The PDK used here is IHP SG13G2 with a modified .lib file: the timing, capacitance and power values were changed, while the .lef, .gds and wire RC files are unchanged. All results below are for the modified .lib, and differ from what the original PDK gives.

### src/rtl/mu0_control.sv
// MU0 fetch/execute control FSM: sequences the datapath enables, ALU function and memory strobes.
// Optional memory wait-state handshake (Mem_Rdy) enabled by defining MU0_CONTROL_WAIT_EN.
module mu0_control #(
    parameter bit HALT_ON_ILLEGAL = 1'b0
) (
    input  logic       Clk,
    input  logic       Reset,
    input  logic [3:0] F,
    input  logic       N,
    input  logic       Z,
`ifdef MU0_CONTROL_WAIT_EN
    input  logic       Mem_Rdy,
`endif
    output logic       Addr_sel,
    output logic       X_sel,
    output logic       Y_sel,
    output logic [1:0] ALU_fs,
    output logic       PC_En,
    output logic       IR_En,
    output logic       Acc_En,
    output logic       MEM_rd,
    output logic       MEM_wr,
    output logic       Halted
);

    localparam int unsigned ALU_FS_W = 2;

    localparam logic [ALU_FS_W-1:0] ALU_PASS_Y = 2'b00;
    localparam logic [ALU_FS_W-1:0] ALU_ADD    = 2'b01;
    localparam logic [ALU_FS_W-1:0] ALU_INC    = 2'b10;
    localparam logic [ALU_FS_W-1:0] ALU_SUB    = 2'b11;

    typedef enum logic [1:0] {
        FETCH   = 2'b00,
        EXECUTE = 2'b01,
        HALT    = 2'b10
    } state_t;

    typedef enum logic [3:0] {
        OP_LDA = 4'd0,
        OP_STA = 4'd1,
        OP_ADD = 4'd2,
        OP_SUB = 4'd3,
        OP_JMP = 4'd4,
        OP_JGE = 4'd5,
        OP_JNE = 4'd6,
        OP_STP = 4'd7
    } opcode_t;

    state_t state;
    state_t next_state;
    logic   mem_ready;

`ifdef MU0_CONTROL_WAIT_EN
    assign mem_ready = Mem_Rdy;
`else
    assign mem_ready = 1'b1;
`endif

    // State register; synchronous active-low reset.
    always_ff @(posedge Clk) begin
        if (!Reset) begin
            state <= FETCH;
        end else begin
            state <= next_state;
        end
    end

    // Next-state and output decode.
    always_comb begin
        next_state = FETCH;
        Addr_sel   = 1'b0;
        X_sel      = 1'b0;
        Y_sel      = 1'b0;
        ALU_fs     = ALU_PASS_Y;
        PC_En      = 1'b0;
        IR_En      = 1'b0;
        Acc_En     = 1'b0;
        MEM_rd     = 1'b0;
        MEM_wr     = 1'b0;
        Halted     = 1'b0;

        case (state)
            FETCH: begin
                Addr_sel   = 1'b0;
                MEM_rd     = 1'b1;
                X_sel      = 1'b1;
                ALU_fs     = ALU_INC;
                IR_En      = mem_ready;
                PC_En      = mem_ready;
                next_state = mem_ready ? EXECUTE : FETCH;
            end

            EXECUTE: begin
                case (F)
                    OP_LDA: begin
                        Addr_sel   = 1'b1;
                        MEM_rd     = 1'b1;
                        Y_sel      = 1'b0;
                        ALU_fs     = ALU_PASS_Y;
                        Acc_En     = mem_ready;
                        next_state = mem_ready ? FETCH : EXECUTE;
                    end
                    OP_STA: begin
                        Addr_sel   = 1'b1;
                        MEM_wr     = 1'b1;
                        next_state = mem_ready ? FETCH : EXECUTE;
                    end
                    OP_ADD, OP_SUB: begin
                        Addr_sel   = 1'b1;
                        MEM_rd     = 1'b1;
                        X_sel      = 1'b0;
                        Y_sel      = 1'b0;
                        ALU_fs     = (F == OP_ADD) ? ALU_ADD : ALU_SUB;
                        Acc_En     = mem_ready;
                        next_state = mem_ready ? FETCH : EXECUTE;
                    end
                    OP_JMP, OP_JGE, OP_JNE: begin
                        // Branch target is IR[11:0] passed through the ALU; no memory access.
                        Y_sel  = 1'b1;
                        ALU_fs = ALU_PASS_Y;
                        case (F)
                            OP_JGE:  PC_En = ~N;
                            OP_JNE:  PC_En = ~Z;
                            default: PC_En = 1'b1;
                        endcase
                        next_state = FETCH;
                    end
                    OP_STP: begin
                        next_state = HALT;
                    end
                    default: begin
                        next_state = HALT_ON_ILLEGAL ? HALT : FETCH;
                    end
                endcase
            end

            HALT: begin
                Halted     = 1'b1;
                next_state = HALT;
            end

            default: begin
                next_state = FETCH;
            end
        endcase

        // Reset holds every control line inactive regardless of state.
        if (!Reset) begin
            next_state = FETCH;
            Addr_sel   = 1'b0;
            X_sel      = 1'b0;
            Y_sel      = 1'b0;
            ALU_fs     = ALU_PASS_Y;
            PC_En      = 1'b0;
            IR_En      = 1'b0;
            Acc_En     = 1'b0;
            MEM_rd     = 1'b0;
            MEM_wr     = 1'b0;
            Halted     = 1'b0;
        end
    end

endmodule

### config.mk
export PLATFORM = ihp-sg13g2
export DESIGN_NAME = mu0_control
export DESIGN_NICKNAME = d
export VERILOG_FILES = /design/src/rtl/mu0_control.sv
export SDC_FILE = /design/constraint.sdc
export NUM_CORES = 1
export LEC_CHECK = 0
export ABC_CLOCK_PERIOD_IN_PS = 1400
export BUFFER_PORTS_ARGS = -buffer_cell sg13g2_buf_2
export CORE_AREA = 18 18 81 84
export DETAILED_ROUTE_END_ITERATION = 12
export DIE_AREA = 0 0 99 102
export LIB_FILES = /design/modified/sg13g2_stdcell_typ_1p20V_25C.lib
export PLACE_DENSITY_LB_ADDON = 0.2
export SYNTH_ARGS = -nofsm -noshare
export SYNTH_HDL_FRONTEND = slang
export SYNTH_SLANG_ARGS = --single-unit
export TNS_END_PERCENT = 10
### constraint.sdc
create_clock -name Clk -period 1.4 [get_ports Clk]
set_input_delay 0.14 -clock Clk [delete_from_list [all_inputs] [get_ports Clk]]
set_output_delay 0.14 -clock Clk [all_outputs]
set_load 0.02 [all_outputs]
### ihp-sg13g2_excerpts/config.mk
# From ihp-sg13g2/config.mk (excerpt)
# A value set with ?= is a default, which the design's own settings replace.
export DONT_USE_CELLS += \
sg13g2_lgcp_1 \
sg13g2_sighold \
sg13g2_slgcp_1 \
sg13g2_dfrbp_2
export IO_PLACER_V ?= Metal2
export IO_PLACER_H ?= Metal3
export MIN_ROUTING_LAYER    ?= Metal2
export MAX_ROUTING_LAYER    ?= Metal5
### ihp-sg13g2_excerpts/tech.lef
# From ihp-sg13g2/lef/sg13g2_tech.lef (excerpt)
LAYER Metal1
  TYPE ROUTING ;
  DIRECTION HORIZONTAL ;
  PITCH 0.42 ;
  WIDTH 0.16 ;
END Metal1
LAYER Metal2
  TYPE ROUTING ;
  DIRECTION VERTICAL ;
  PITCH 0.48 ;
  WIDTH 0.20 ;
END Metal2
LAYER Metal3
  TYPE ROUTING ;
  DIRECTION HORIZONTAL ;
  PITCH 0.42 ;
  WIDTH 0.20 ;
END Metal3
LAYER Metal4
  TYPE ROUTING ;
  DIRECTION VERTICAL ;
  PITCH 0.48 ;
  WIDTH 0.20 ;
END Metal4
LAYER Metal5
  TYPE ROUTING ;
  DIRECTION HORIZONTAL ;
  PITCH 0.42 ;
  WIDTH 0.20 ;
END Metal5
# From ihp-sg13g2/lef/sg13g2_stdcell.lef (excerpt)
SITE CoreSite
  CLASS CORE ;
  SIZE 0.48 BY 3.78 ;
END CoreSite
### ihp-sg13g2_excerpts/setRC.tcl
# From ihp-sg13g2/setRC.tcl (excerpt)
# Resistance in kohm and capacitance in pF, per um of wire. Final timing uses extracted values instead.
set_layer_rc -layer Metal2 -resistance 2.53519E-03 -capacitance 1.69121E-04
set_layer_rc -layer Metal3 -resistance 1.54329E-03 -capacitance 1.82832E-04
set_layer_rc -layer Metal4 -resistance 6.31424E-04 -capacitance 1.66454E-04
set_layer_rc -layer Metal5 -resistance 6.84051E-04 -capacitance 8.57431E-05
set_wire_rc -signal -resistance 2.07259E-03 -capacitance 1.73072E-04
set_wire_rc -clock -resistance 2.48603E-03 -capacitance 1.44812E-04
### ihp-sg13g2_excerpts/modified/cells.lib
/* modified .lib: these are not the original PDK's values */
/* Excerpt of the modified library that the flow read. Cells: for some kinds of gate, the type with
   the most instances after synthesis. Some cells of the worst setup path after layout are included.
   Delay tables are given for some arcs of that path, cut to the rows and columns near its slews and
   loads. Of an arc's conditions, only those that set its delay on the path are kept. The other
   tables are samples, cut to their first index points. Other cells, attributes and tables are
   omitted. */
/* /design/modified/sg13g2_stdcell_typ_1p20V_25C.lib (modified) */
library (sg13g2_stdcell_typ_1p20V_25C) {
  delay_model : table_lookup;
  capacitive_load_unit (1,pf);
  leakage_power_unit : "1pW";
  time_unit : "1ns";
  voltage_unit : "1V";
  input_threshold_pct_fall : 50;
  input_threshold_pct_rise : 50;
  nom_voltage : 1.2;
  output_threshold_pct_fall : 50;
  output_threshold_pct_rise : 50;
  slew_lower_threshold_pct_fall : 20;
  slew_lower_threshold_pct_rise : 20;
  slew_upper_threshold_pct_fall : 80;
  slew_upper_threshold_pct_rise : 80;
  power_lut_template (POWER_7x7ds1) {
    variable_1 : input_transition_time;
    variable_2 : total_output_net_capacitance;
  }
  lu_table_template (TIMING_DELAY_7x7ds1) {
    variable_1 : input_net_transition;
    variable_2 : total_output_net_capacitance;
  }
  power_lut_template (passive_POWER_7x1ds1) {
    variable_1 : input_transition_time;
  }
  cell (sg13g2_a21o_1) {
    area : 12.7008;
    cell_leakage_power : 144.049;
    pin (X) {
      direction : "output";
      function : "((A1*A2)+B1)";
      timing () {
        related_pin : "A2";
        timing_sense : positive_unate;
        timing_type : combinational;
        when : "!B1";
        cell_rise (TIMING_DELAY_7x7ds1) {
          index_1 ("0.0186, 0.0966");
          index_2 ("0.001, 0.0234");
          values ( \
            "0.154984, 0.284159", \
            "0.215777, 0.345727" \
          );
        }
      }
    }
    pin (A1) {
      direction : "input";
      capacitance : 0.00271758;
      rise_capacitance : 0.00270998;
      fall_capacitance : 0.00272519;
    }
    pin (A2) {
      direction : "input";
      capacitance : 0.00280734;
      rise_capacitance : 0.00285139;
      fall_capacitance : 0.00276328;
    }
    pin (B1) {
      direction : "input";
      capacitance : 0.00263163;
      rise_capacitance : 0.00269596;
      fall_capacitance : 0.00256731;
    }
  }
  cell (sg13g2_and2_1) {
    area : 9.072;
    cell_leakage_power : 82.566;
    pin (X) {
      direction : "output";
      function : "(A*B)";
    }
    pin (A) {
      direction : "input";
      capacitance : 0.0031782;
      rise_capacitance : 0.00318046;
      fall_capacitance : 0.00317593;
    }
    pin (B) {
      direction : "input";
      capacitance : 0.00317015;
      rise_capacitance : 0.00323687;
      fall_capacitance : 0.00310343;
    }
  }
  cell (sg13g2_and4_2) {
    area : 16.3296;
    pin (X) {
      direction : "output";
      function : "(A*B*C*D)";
      timing () {
        related_pin : "A";
        timing_sense : positive_unate;
        timing_type : combinational;
        cell_rise (TIMING_DELAY_7x7ds1) {
          index_1 ("0.0186, 0.0966");
          index_2 ("0.001, 0.0468");
          values ( \
            "0.2632, 0.447287", \
            "0.322318, 0.506809" \
          );
        }
      }
    }
    pin (A) {
      direction : "input";
      capacitance : 0.00296709;
      rise_capacitance : 0.00295619;
      fall_capacitance : 0.002978;
    }
    pin (B) {
      direction : "input";
      capacitance : 0.00311572;
      rise_capacitance : 0.00316465;
      fall_capacitance : 0.00306681;
    }
    pin (C) {
      direction : "input";
      capacitance : 0.00311299;
      rise_capacitance : 0.00317349;
      fall_capacitance : 0.00305249;
    }
    pin (D) {
      direction : "input";
      capacitance : 0.00312138;
      rise_capacitance : 0.00319364;
      fall_capacitance : 0.00304911;
    }
  }
  cell (sg13g2_buf_1) {
    area : 7.2576;
    cell_leakage_power : 50.7458;
    pin (X) {
      direction : "output";
      function : "A";
    }
    pin (A) {
      direction : "input";
      capacitance : 0.00199178;
      rise_capacitance : 0.0020176;
      fall_capacitance : 0.00196596;
    }
  }
  cell (sg13g2_buf_8) {
    area : 23.5872;
    pin (X) {
      direction : "output";
      function : "A";
      timing () {
        related_pin : "A";
        timing_sense : positive_unate;
        timing_type : combinational;
        cell_rise (TIMING_DELAY_7x7ds1) {
          index_1 ("0.0186, 0.0966, 0.174");
          index_2 ("0.001, 0.1872");
          values ( \
            "0.0865991, 0.199502", \
            "0.145202, 0.259927", \
            "0.183328, 0.301097" \
          );
        }
      }
    }
    pin (A) {
      direction : "input";
      capacitance : 0.00753789;
      rise_capacitance : 0.00766379;
      fall_capacitance : 0.00741199;
    }
  }
  cell (sg13g2_dfrbpq_1) {
    area : 48.9888;
    cell_leakage_power : 403.308;
    pin (Q) {
      direction : "output";
      function : "IQ";
    }
    pin (CLK) {
      direction : "input";
      capacitance : 0.00240962;
      rise_capacitance : 0.00258333;
      fall_capacitance : 0.00220696;
      internal_power () {
        rise_power (passive_POWER_7x1ds1) {
          index_1 ("0.0186, 0.0966, 0.174");
          values ( \
            "0.00961072, 0.00927463, 0.0092976" \
          );
        }
      }
    }
    pin (D) {
      direction : "input";
      capacitance : 0.00123507;
      rise_capacitance : 0.00122629;
      fall_capacitance : 0.00124386;
    }
    pin (RESET_B) {
      direction : "input";
      capacitance : 0.00442539;
      rise_capacitance : 0.00443403;
      fall_capacitance : 0.00441819;
    }
    ff (IQ,IQN) {
      clear : "RESET_B'";
      clocked_on : "CLK";
      next_state : "D";
    }
  }
  cell (sg13g2_dfrbpq_2) {
    area : 50.8032;
    pin (Q) {
      direction : "output";
      function : "IQ";
      timing () {
        related_pin : "CLK";
        timing_sense : non_unate;
        timing_type : rising_edge;
        cell_rise (TIMING_DELAY_7x7ds1) {
          index_1 ("0.0186, 0.0966, 0.174");
          index_2 ("0.001, 0.0468, 0.078");
          values ( \
            "0.32156, 0.45935, 0.542984", \
            "0.393654, 0.531427, 0.614997", \
            "0.442973, 0.580716, 0.664207" \
          );
        }
      }
    }
    pin (CLK) {
      direction : "input";
      capacitance : 0.00241778;
      rise_capacitance : 0.00259179;
      fall_capacitance : 0.00221477;
    }
    pin (D) {
      direction : "input";
      capacitance : 0.00123825;
      rise_capacitance : 0.0012296;
      fall_capacitance : 0.00124692;
    }
    pin (RESET_B) {
      direction : "input";
      capacitance : 0.00446373;
      rise_capacitance : 0.00447274;
      fall_capacitance : 0.00445622;
    }
    ff (IQ,IQN) {
      clear : "RESET_B'";
      clocked_on : "CLK";
      next_state : "D";
    }
  }
  cell (sg13g2_inv_1) {
    area : 5.4432;
    cell_leakage_power : 42.8422;
    pin (Y) {
      direction : "output";
      function : "!(A)";
      timing () {
        related_pin : "A";
        timing_sense : negative_unate;
        timing_type : combinational;
        cell_rise (TIMING_DELAY_7x7ds1) {
          index_1 ("0.0186, 0.0966");
          index_2 ("0.001, 0.0234");
          values ( \
            "0.0228268, 0.0942356", \
            "0.0442151, 0.141391" \
          );
        }
      }
      internal_power () {
        related_pin : "A";
        rise_power (POWER_7x7ds1) {
          index_1 ("0.0186, 0.0966");
          index_2 ("0.001, 0.0234, 0.039");
          values ( \
            "0.000911022, 0.00117152, 0.00116794", \
            "0.000910752, 0.00102651, 0.00107251" \
          );
        }
      }
    }
    pin (A) {
      direction : "input";
      capacitance : 0.00289612;
      rise_capacitance : 0.00294839;
      fall_capacitance : 0.00284387;
    }
  }
  cell (sg13g2_nand4_1) {
    area : 10.8864;
    cell_leakage_power : 76.0046;
    pin (Y) {
      direction : "output";
      function : "!(A*B*C*D)";
      timing () {
        related_pin : "A";
        timing_sense : negative_unate;
        timing_type : combinational;
        cell_rise (TIMING_DELAY_7x7ds1) {
          index_1 ("0.0186, 0.0966, 0.174");
          index_2 ("0.001, 0.0234, 0.039");
          values ( \
            "0.0452423, 0.150649, 0.222422", \
            "0.087192, 0.222437, 0.296376", \
            "0.108019, 0.279683, 0.36187" \
          );
        }
      }
    }
    pin (A) {
      direction : "input";
      capacitance : 0.00269877;
      rise_capacitance : 0.00272832;
      fall_capacitance : 0.00266921;
    }
    pin (B) {
      direction : "input";
      capacitance : 0.00282972;
      rise_capacitance : 0.00292056;
      fall_capacitance : 0.00273887;
    }
    pin (C) {
      direction : "input";
      capacitance : 0.00284733;
      rise_capacitance : 0.00295011;
      fall_capacitance : 0.00274454;
    }
    pin (D) {
      direction : "input";
      capacitance : 0.00281938;
      rise_capacitance : 0.00293399;
      fall_capacitance : 0.00270477;
    }
  }
  cell (sg13g2_nor2b_1) {
    area : 9.072;
    cell_leakage_power : 67.7342;
    pin (Y) {
      direction : "output";
      function : "!(A+!B_N)";
      internal_power () {
        related_pin : "B_N";
        rise_power (POWER_7x7ds1) {
          index_1 ("0.0186, 0.0966, 0.174");
          index_2 ("0.001, 0.0234, 0.039");
          values ( \
            "0.00349267, 0.00362656, 0.003617", \
            "0.00341292, 0.0035843, 0.00365929", \
            "0.00338622, 0.00354363, 0.0035491" \
          );
        }
      }
    }
    pin (A) {
      direction : "input";
      capacitance : 0.00359588;
      rise_capacitance : 0.00368678;
      fall_capacitance : 0.00350498;
    }
    pin (B_N) {
      direction : "input";
      capacitance : 0.00278709;
      rise_capacitance : 0.00282424;
      fall_capacitance : 0.00274996;
    }
  }
  cell (sg13g2_nor2b_2) {
    area : 12.7008;
    pin (Y) {
      direction : "output";
      function : "!(A+!B_N)";
      timing () {
        related_pin : "B_N";
        timing_sense : positive_unate;
        timing_type : combinational;
        cell_rise (TIMING_DELAY_7x7ds1) {
          index_1 ("0.0186, 0.0966");
          index_2 ("0.001, 0.0468");
          values ( \
            "0.102124, 0.278177", \
            "0.151559, 0.327765" \
          );
        }
      }
    }
    pin (A) {
      direction : "input";
      capacitance : 0.00697613;
      rise_capacitance : 0.00716842;
      fall_capacitance : 0.00678386;
    }
    pin (B_N) {
      direction : "input";
      capacitance : 0.00329698;
      rise_capacitance : 0.00335177;
      fall_capacitance : 0.00324218;
    }
  }
  cell (sg13g2_o21ai_1) {
    area : 9.072;
    cell_leakage_power : 110.177;
    pin (Y) {
      direction : "output";
      function : "!((A1+A2)*B1)";
      timing () {
        related_pin : "A1";
        timing_sense : negative_unate;
        timing_type : combinational;
        cell_rise (TIMING_DELAY_7x7ds1) {
          index_1 ("0.0186, 0.0966, 0.174");
          index_2 ("0.001, 0.0234, 0.039");
          values ( \
            "0.0895676, 0.29966, 0.443519", \
            "0.127767, 0.343083, 0.48732", \
            "0.152605, 0.380245, 0.525011" \
          );
        }
      }
    }
    pin (A1) {
      direction : "input";
      capacitance : 0.00293325;
      rise_capacitance : 0.00301384;
      fall_capacitance : 0.00285266;
    }
    pin (A2) {
      direction : "input";
      capacitance : 0.00290632;
      rise_capacitance : 0.00306896;
      fall_capacitance : 0.00274368;
    }
    pin (B1) {
      direction : "input";
      capacitance : 0.00279238;
      rise_capacitance : 0.00287067;
      fall_capacitance : 0.00271409;
    }
  }
  cell (sg13g2_or2_1) {
    area : 9.072;
    cell_leakage_power : 109.15;
    pin (X) {
      direction : "output";
      function : "(A+B)";
      timing () {
        related_pin : "A";
        timing_sense : positive_unate;
        timing_type : combinational;
        cell_rise (TIMING_DELAY_7x7ds1) {
          index_1 ("0.0186, 0.0966");
          index_2 ("0.001, 0.0234");
          values ( \
            "0.100896, 0.21899", \
            "0.167419, 0.28645" \
          );
        }
      }
    }
    pin (A) {
      direction : "input";
      capacitance : 0.00266625;
      rise_capacitance : 0.00265604;
      fall_capacitance : 0.00267645;
    }
    pin (B) {
      direction : "input";
      capacitance : 0.00248089;
      rise_capacitance : 0.00253688;
      fall_capacitance : 0.00242489;
    }
  }
  cell (sg13g2_tiehi) {
    area : 7.2576;
    cell_leakage_power : 48.7755;
    pin (L_HI) {
      direction : "output";
      function : "1";
    }
  }
}
(results with the modified .lib)
* Word-level counts from Yosys, hierarchy flattened *
Cells that the tools add are included.

word-level totals
  output and inout port bits = 11
  input port bits = 8
  bits in registers = 2
  logic and storage cells = 46

cells by class
  multiplexer cells = 28
  equal/unequal tests = 9
  bitwise gates (word level) = 2
  reductions and logical operators = 6

operators by type and width
  operator                                                          number
  1-bit two-way mux                                                 19
  4-bit by 3-bit == test with 1-bit output (second input constant)  4
  4-bit by 2-bit == test with 1-bit output (second input constant)  2
  2-bit two-way mux                                                 4
  1-bit one-hot mux with 2 select lines                             3
  2-bit one-hot mux with 3 select lines                             1
  3-bit OR reduction                                                2
  4-bit by 1-bit == test with 1-bit output (second input constant)  1
  4-bit zero test                                                   1
  2-bit one-hot mux with 2 select lines                             1
  4-bit OR reduction                                                1
  2-bit by 1-bit == test with 1-bit output (second input constant)  1
  2-bit == test (second input constant)                             1
  2-bit zero test                                                   1
  1-bit inverter                                                    2
  2-bit OR reduction                                                1

* Depth between registers and ports, before layout *
  word-level depth = 5
  mapped depth = 4
  mapped depth without buffers = 4

* Worst setup path after synthesis *
Ideal clock, no wire load.

  kind = reg2out
  start point = reg state[0]
  end point = out PC_En
  arrival time = 1.336 ns
  setup slack = -0.076 ns
  stages on the path, launching flop included = 4
  data required time = 1.260 ns
  path buffers = 0
  path through = dfrbpq_1 nor2b_1 and4_1 a21o_1

on the way
  longest elaborated chain between the ends = 3
  elaborated cells on any way between the ends = 4
  those cells by class = eq/ne: 1; mux: 2; reduce/logical: 1

RTL lines
  item                                                                         RTL line  source
  start: declaration                                                           50        state_t state;
  start signal: assignment                                                     65        state <= next_state;
  2-bit by 1-bit == test with 1-bit output or 2-bit zero test (tied branches)  83        case (state)
  1-bit one-hot mux with 2 select lines *                                      83
  1-bit two-way mux *                                                          149       if (!Reset) begin
  end: declaration                                                             18        output logic PC_En,

Mark *: on every way between the ends. The rest lies on a longest branch, timed or not.

* Worst setup path after layout *
Ends and elaborated chain as after synthesis.

* Use of the excerpt's cells after synthesis *
instances and area
  cell                          number  area of all instances (um^2)
  inv_1                         6       32.7
  nor2b_1                       5       45.4
  dfrbpq_1                      2       98.0
  nand4_1                       2       21.8
  and2_1                        2       18.1
  o21ai_1                       2       18.1
  a21o_1                        1       12.7
  or2_1                         1       9.1
  buf_1                         1       7.3
  tiehi                         1       7.3
  types not in the excerpt (7)  9       83.4
  total                         32      353.8

* Worst setup path after layout, arc by arc *
Loads are pin plus wire capacitance. Wire resistance can move a delay away from a plain table lookup.

launch
  kind = reg2out
  clock arrival at the launching flip-flop = 0.2073 ns

arcs
  cell      timing arc  edges         wire delay to the input (ns)  input transition (ns)  load capacitance (pF)  arc delay (ns)  output arrival (ns)
  dfrbpq_2  CLK to Q    rise to rise  0.0000                        0.0339                 0.0149                 0.3776          0.5850
  nor2b_2   B_N to Y    rise to rise  0.0001                        0.0834                 0.0047                 0.1576          0.7426
  and4_2    A to X      rise to rise  0.0000                        0.0601                 0.0066                 0.3173          1.0600
  a21o_1    A2 to X     rise to rise  0.0000                        0.0903                 0.0090                 0.2575          1.3175
  buf_8     A to X      rise to rise  0.0001                        0.0974                 0.0222                 0.1586          1.4762

end of the path
  arrival time = 1.4765 ns
  data required time = 1.2600 ns
  setup slack = -0.2165 ns

(results with the modified .lib)
==> reports/results.ini <==
[synthesis]
synth_most_common_cell = inv_1
yosysWarnings = 1
synth_area_leaders = dfrbpq_1 (28%), nor2b_1 (13%), inv_1 (9.2%)
netlist_area_um2 = 354
avgSynthCellArea_um2 = 11.1
yosys.area.top_type = dfrbpq_1
synth_cell_types = 17
ys_seq_area_frac = 0.277
synth_flop_cell = dfrbpq_1
ys_ff_latch = 2
synthTopCellsByCount = inv_1 (6), nor2b_1 (5)
synth_top_area_share = 0.277
syn_inst = 32

[timing]
finClkSkew_ps = 4.90
rsz0062_at_grt = true
finalSetupViolations = 8
setup_slack_ps = -217
fmax_mhz = 619
fin_crit_ps = 1620
drv_fanout = 0
whs_ps = 203
relSlewSlack = 0.924
slew_violations = 0
hold_viol_final = 0
worst_slew_pin_slew_ps = 191
fin_crit_sh = 1.15

[setup_path]
required_ps = 1260
cp_num_buf_inv = 1
cp_slowest_stage_delay_ps = 380
setup.worst_path.start_class = flop
cp-end-kind = output port
arrival_ps = 1480
critPathTopFamily = simple AND/OR/NAND/NOR gates
crit_chain = nor2b_2, and4_2, a21o_1, buf_8
slowest_stage = dfrbpq_2
critPathMaxFanout = 4
path_class = reg2out

[drt]
num_vias = 254
drt_pass1_iterations = 2
wl_metal4_um = 0
avgViaCountPerCell = 4.38
remaining_drc_errors = 0
drt-metal2-wl_um = 664
wirelength_um = 1170
drtAntennaViolNets = 0
routed.top_layer = Metal3
dr_wl_metal3_um = 506
wl_per_cell_um = 20.2
initialDrtViolationCount = 15

[power]
power.density_mw_per_mm2 = 264
ir_drop_uv = 2420
total_leakage_power_nw = 176

[outcome]
status = finished, violations left
violations = negative setup slack

[clocking]
cts-root-buf = buf_2
clockBufferDepth = 2
cts_tree = done
cts.sinks = 2
numCtsBuffers = 3
htree_levels = 1
clock_latency_ps = 210
clk_pin_slew_ps = 40

[floorplan]
start_util = 0.0882
core_mm2 = 0.00401
taps = 0
die_x_um = 99
io_pins = 19
die_area_mm2 = 0.0101
rows = 17
dieHeight_um = 102

[global_routing]
first_global_vias = 283
overflow = 0
track_usage = 0.0187
grt_pass1_wl_um = 1840
antenna_found_initial = 0
grt_max_degree = 7

[layout]
n_fill_cell = 307
reg_top3 = state: 2 flops
drive_gt1_frac = 0.483
largest_reg_flops = 2
antenna_cells = 0
post-route-util = 0.156
layout.nets = 67
syn_to_final_growth_pct = 76.4
top_register = state

[place]
hpwl_um = 1000
io_buffers = 18
place.gp.congestion = 0.510

[hold_path]
hp-class = in2reg

[job]
drv_cap = 0

-- through the flow --
stage | cell area (um2) | setup TNS, ps | power (mW) | worst slack, ps | std cells
final | 624 | -896 | 0.165 | -217 | 58
after global routing | 624 | -1970 | 0.178 | -312 | 58
after CTS | 617 | -897 | 0.167 | -242 | 58
after detailed placement | 537 | -0.366 | 0.113 | -0.366 | 52
after global placement | 537 | 0 | 0.113 | 11.0 | 52
after floorplan | 365 | 0 | 0.0950 | 20.3 | 33
-- cells by family (layout without fill, tap and decap cells) --
group / Yosys count / in the layout / share of synthesized area
simple gates: 17 / 17 / 0.446
buf+inv: 7 / 32 / 0.113
compound gates: 5 / 5 / 0.143
flops: 2 / 2 / 0.277
other cells: 1 / 2 / 0.0205
-- repair_timing --
item | 4_1_cts | 5_1_grt
hold buffers | 0 | 0
setup endpoints to repair | 10 | 10
gates resized for setup | 3 | 2
pin swaps | 2 | 0
setup buffers | 2 | 0
-- layout by cell type, fill, tap and decap left out, types with 2 or more instances in the layout --
master,n
inv_1,6
buf_8,2
nand4_1,2
buf_1,4
buf_2,20
o21ai_1,2
nor2_1,2
dfrbpq_2,2
tiehi,2
nor2b_1,4
and2_1,2
-- cell type report --
cell class                      instances  area (um2)  share of cell area
Tie cell                                2        14.5              0.0233
Inverter                                6        32.7              0.0523
Sequential cell                         2         102               0.163
Clock buffer                            4        34.5              0.0552
Timing Repair Buffer                   22         223               0.358
Multi-Input combinational cell         22         218               0.349
-- worst paths after layout --
check                      start             endpoint  slack [ps]  cells after the start
max          state[0]$_SDFF_PN0_                PC_En        -220                      4
min                        Reset  state[1]$_SDFF_PN0_         200                      3
max reg2reg  state[0]$_SDFF_PN0_  state[1]$_SDFF_PN0_         290                      3
min reg2reg  state[0]$_SDFF_PN0_  state[0]$_SDFF_PN0_         680                      3
-- worst reg2reg max path, delay by kind of cell, from the launching register on --
| family | cells | stage delay, ps |
|---|---|---|
| DFF | 1 | 380 |
| and+or+nand+nor | 1 | 160 |
| AOI/OAI and AO/OA | 1 | 170 |
| buffers and inverters | 1 | 150 |
-- power by group --
group,switching [mW],internal [mW]
logic,0.0269,0.0172
clock network,0.0202,0.0286
registers,0.00139,0.0704
total,0.0484,0.116
-- routing by layer --
layer   global-route usage  up-vias
Metal2              0.0494      103
Metal1                   -      151
Metal4                   0        0
Metal3              0.0275        0
Metal5                   0        -
(Power assumes the default switching activity.)
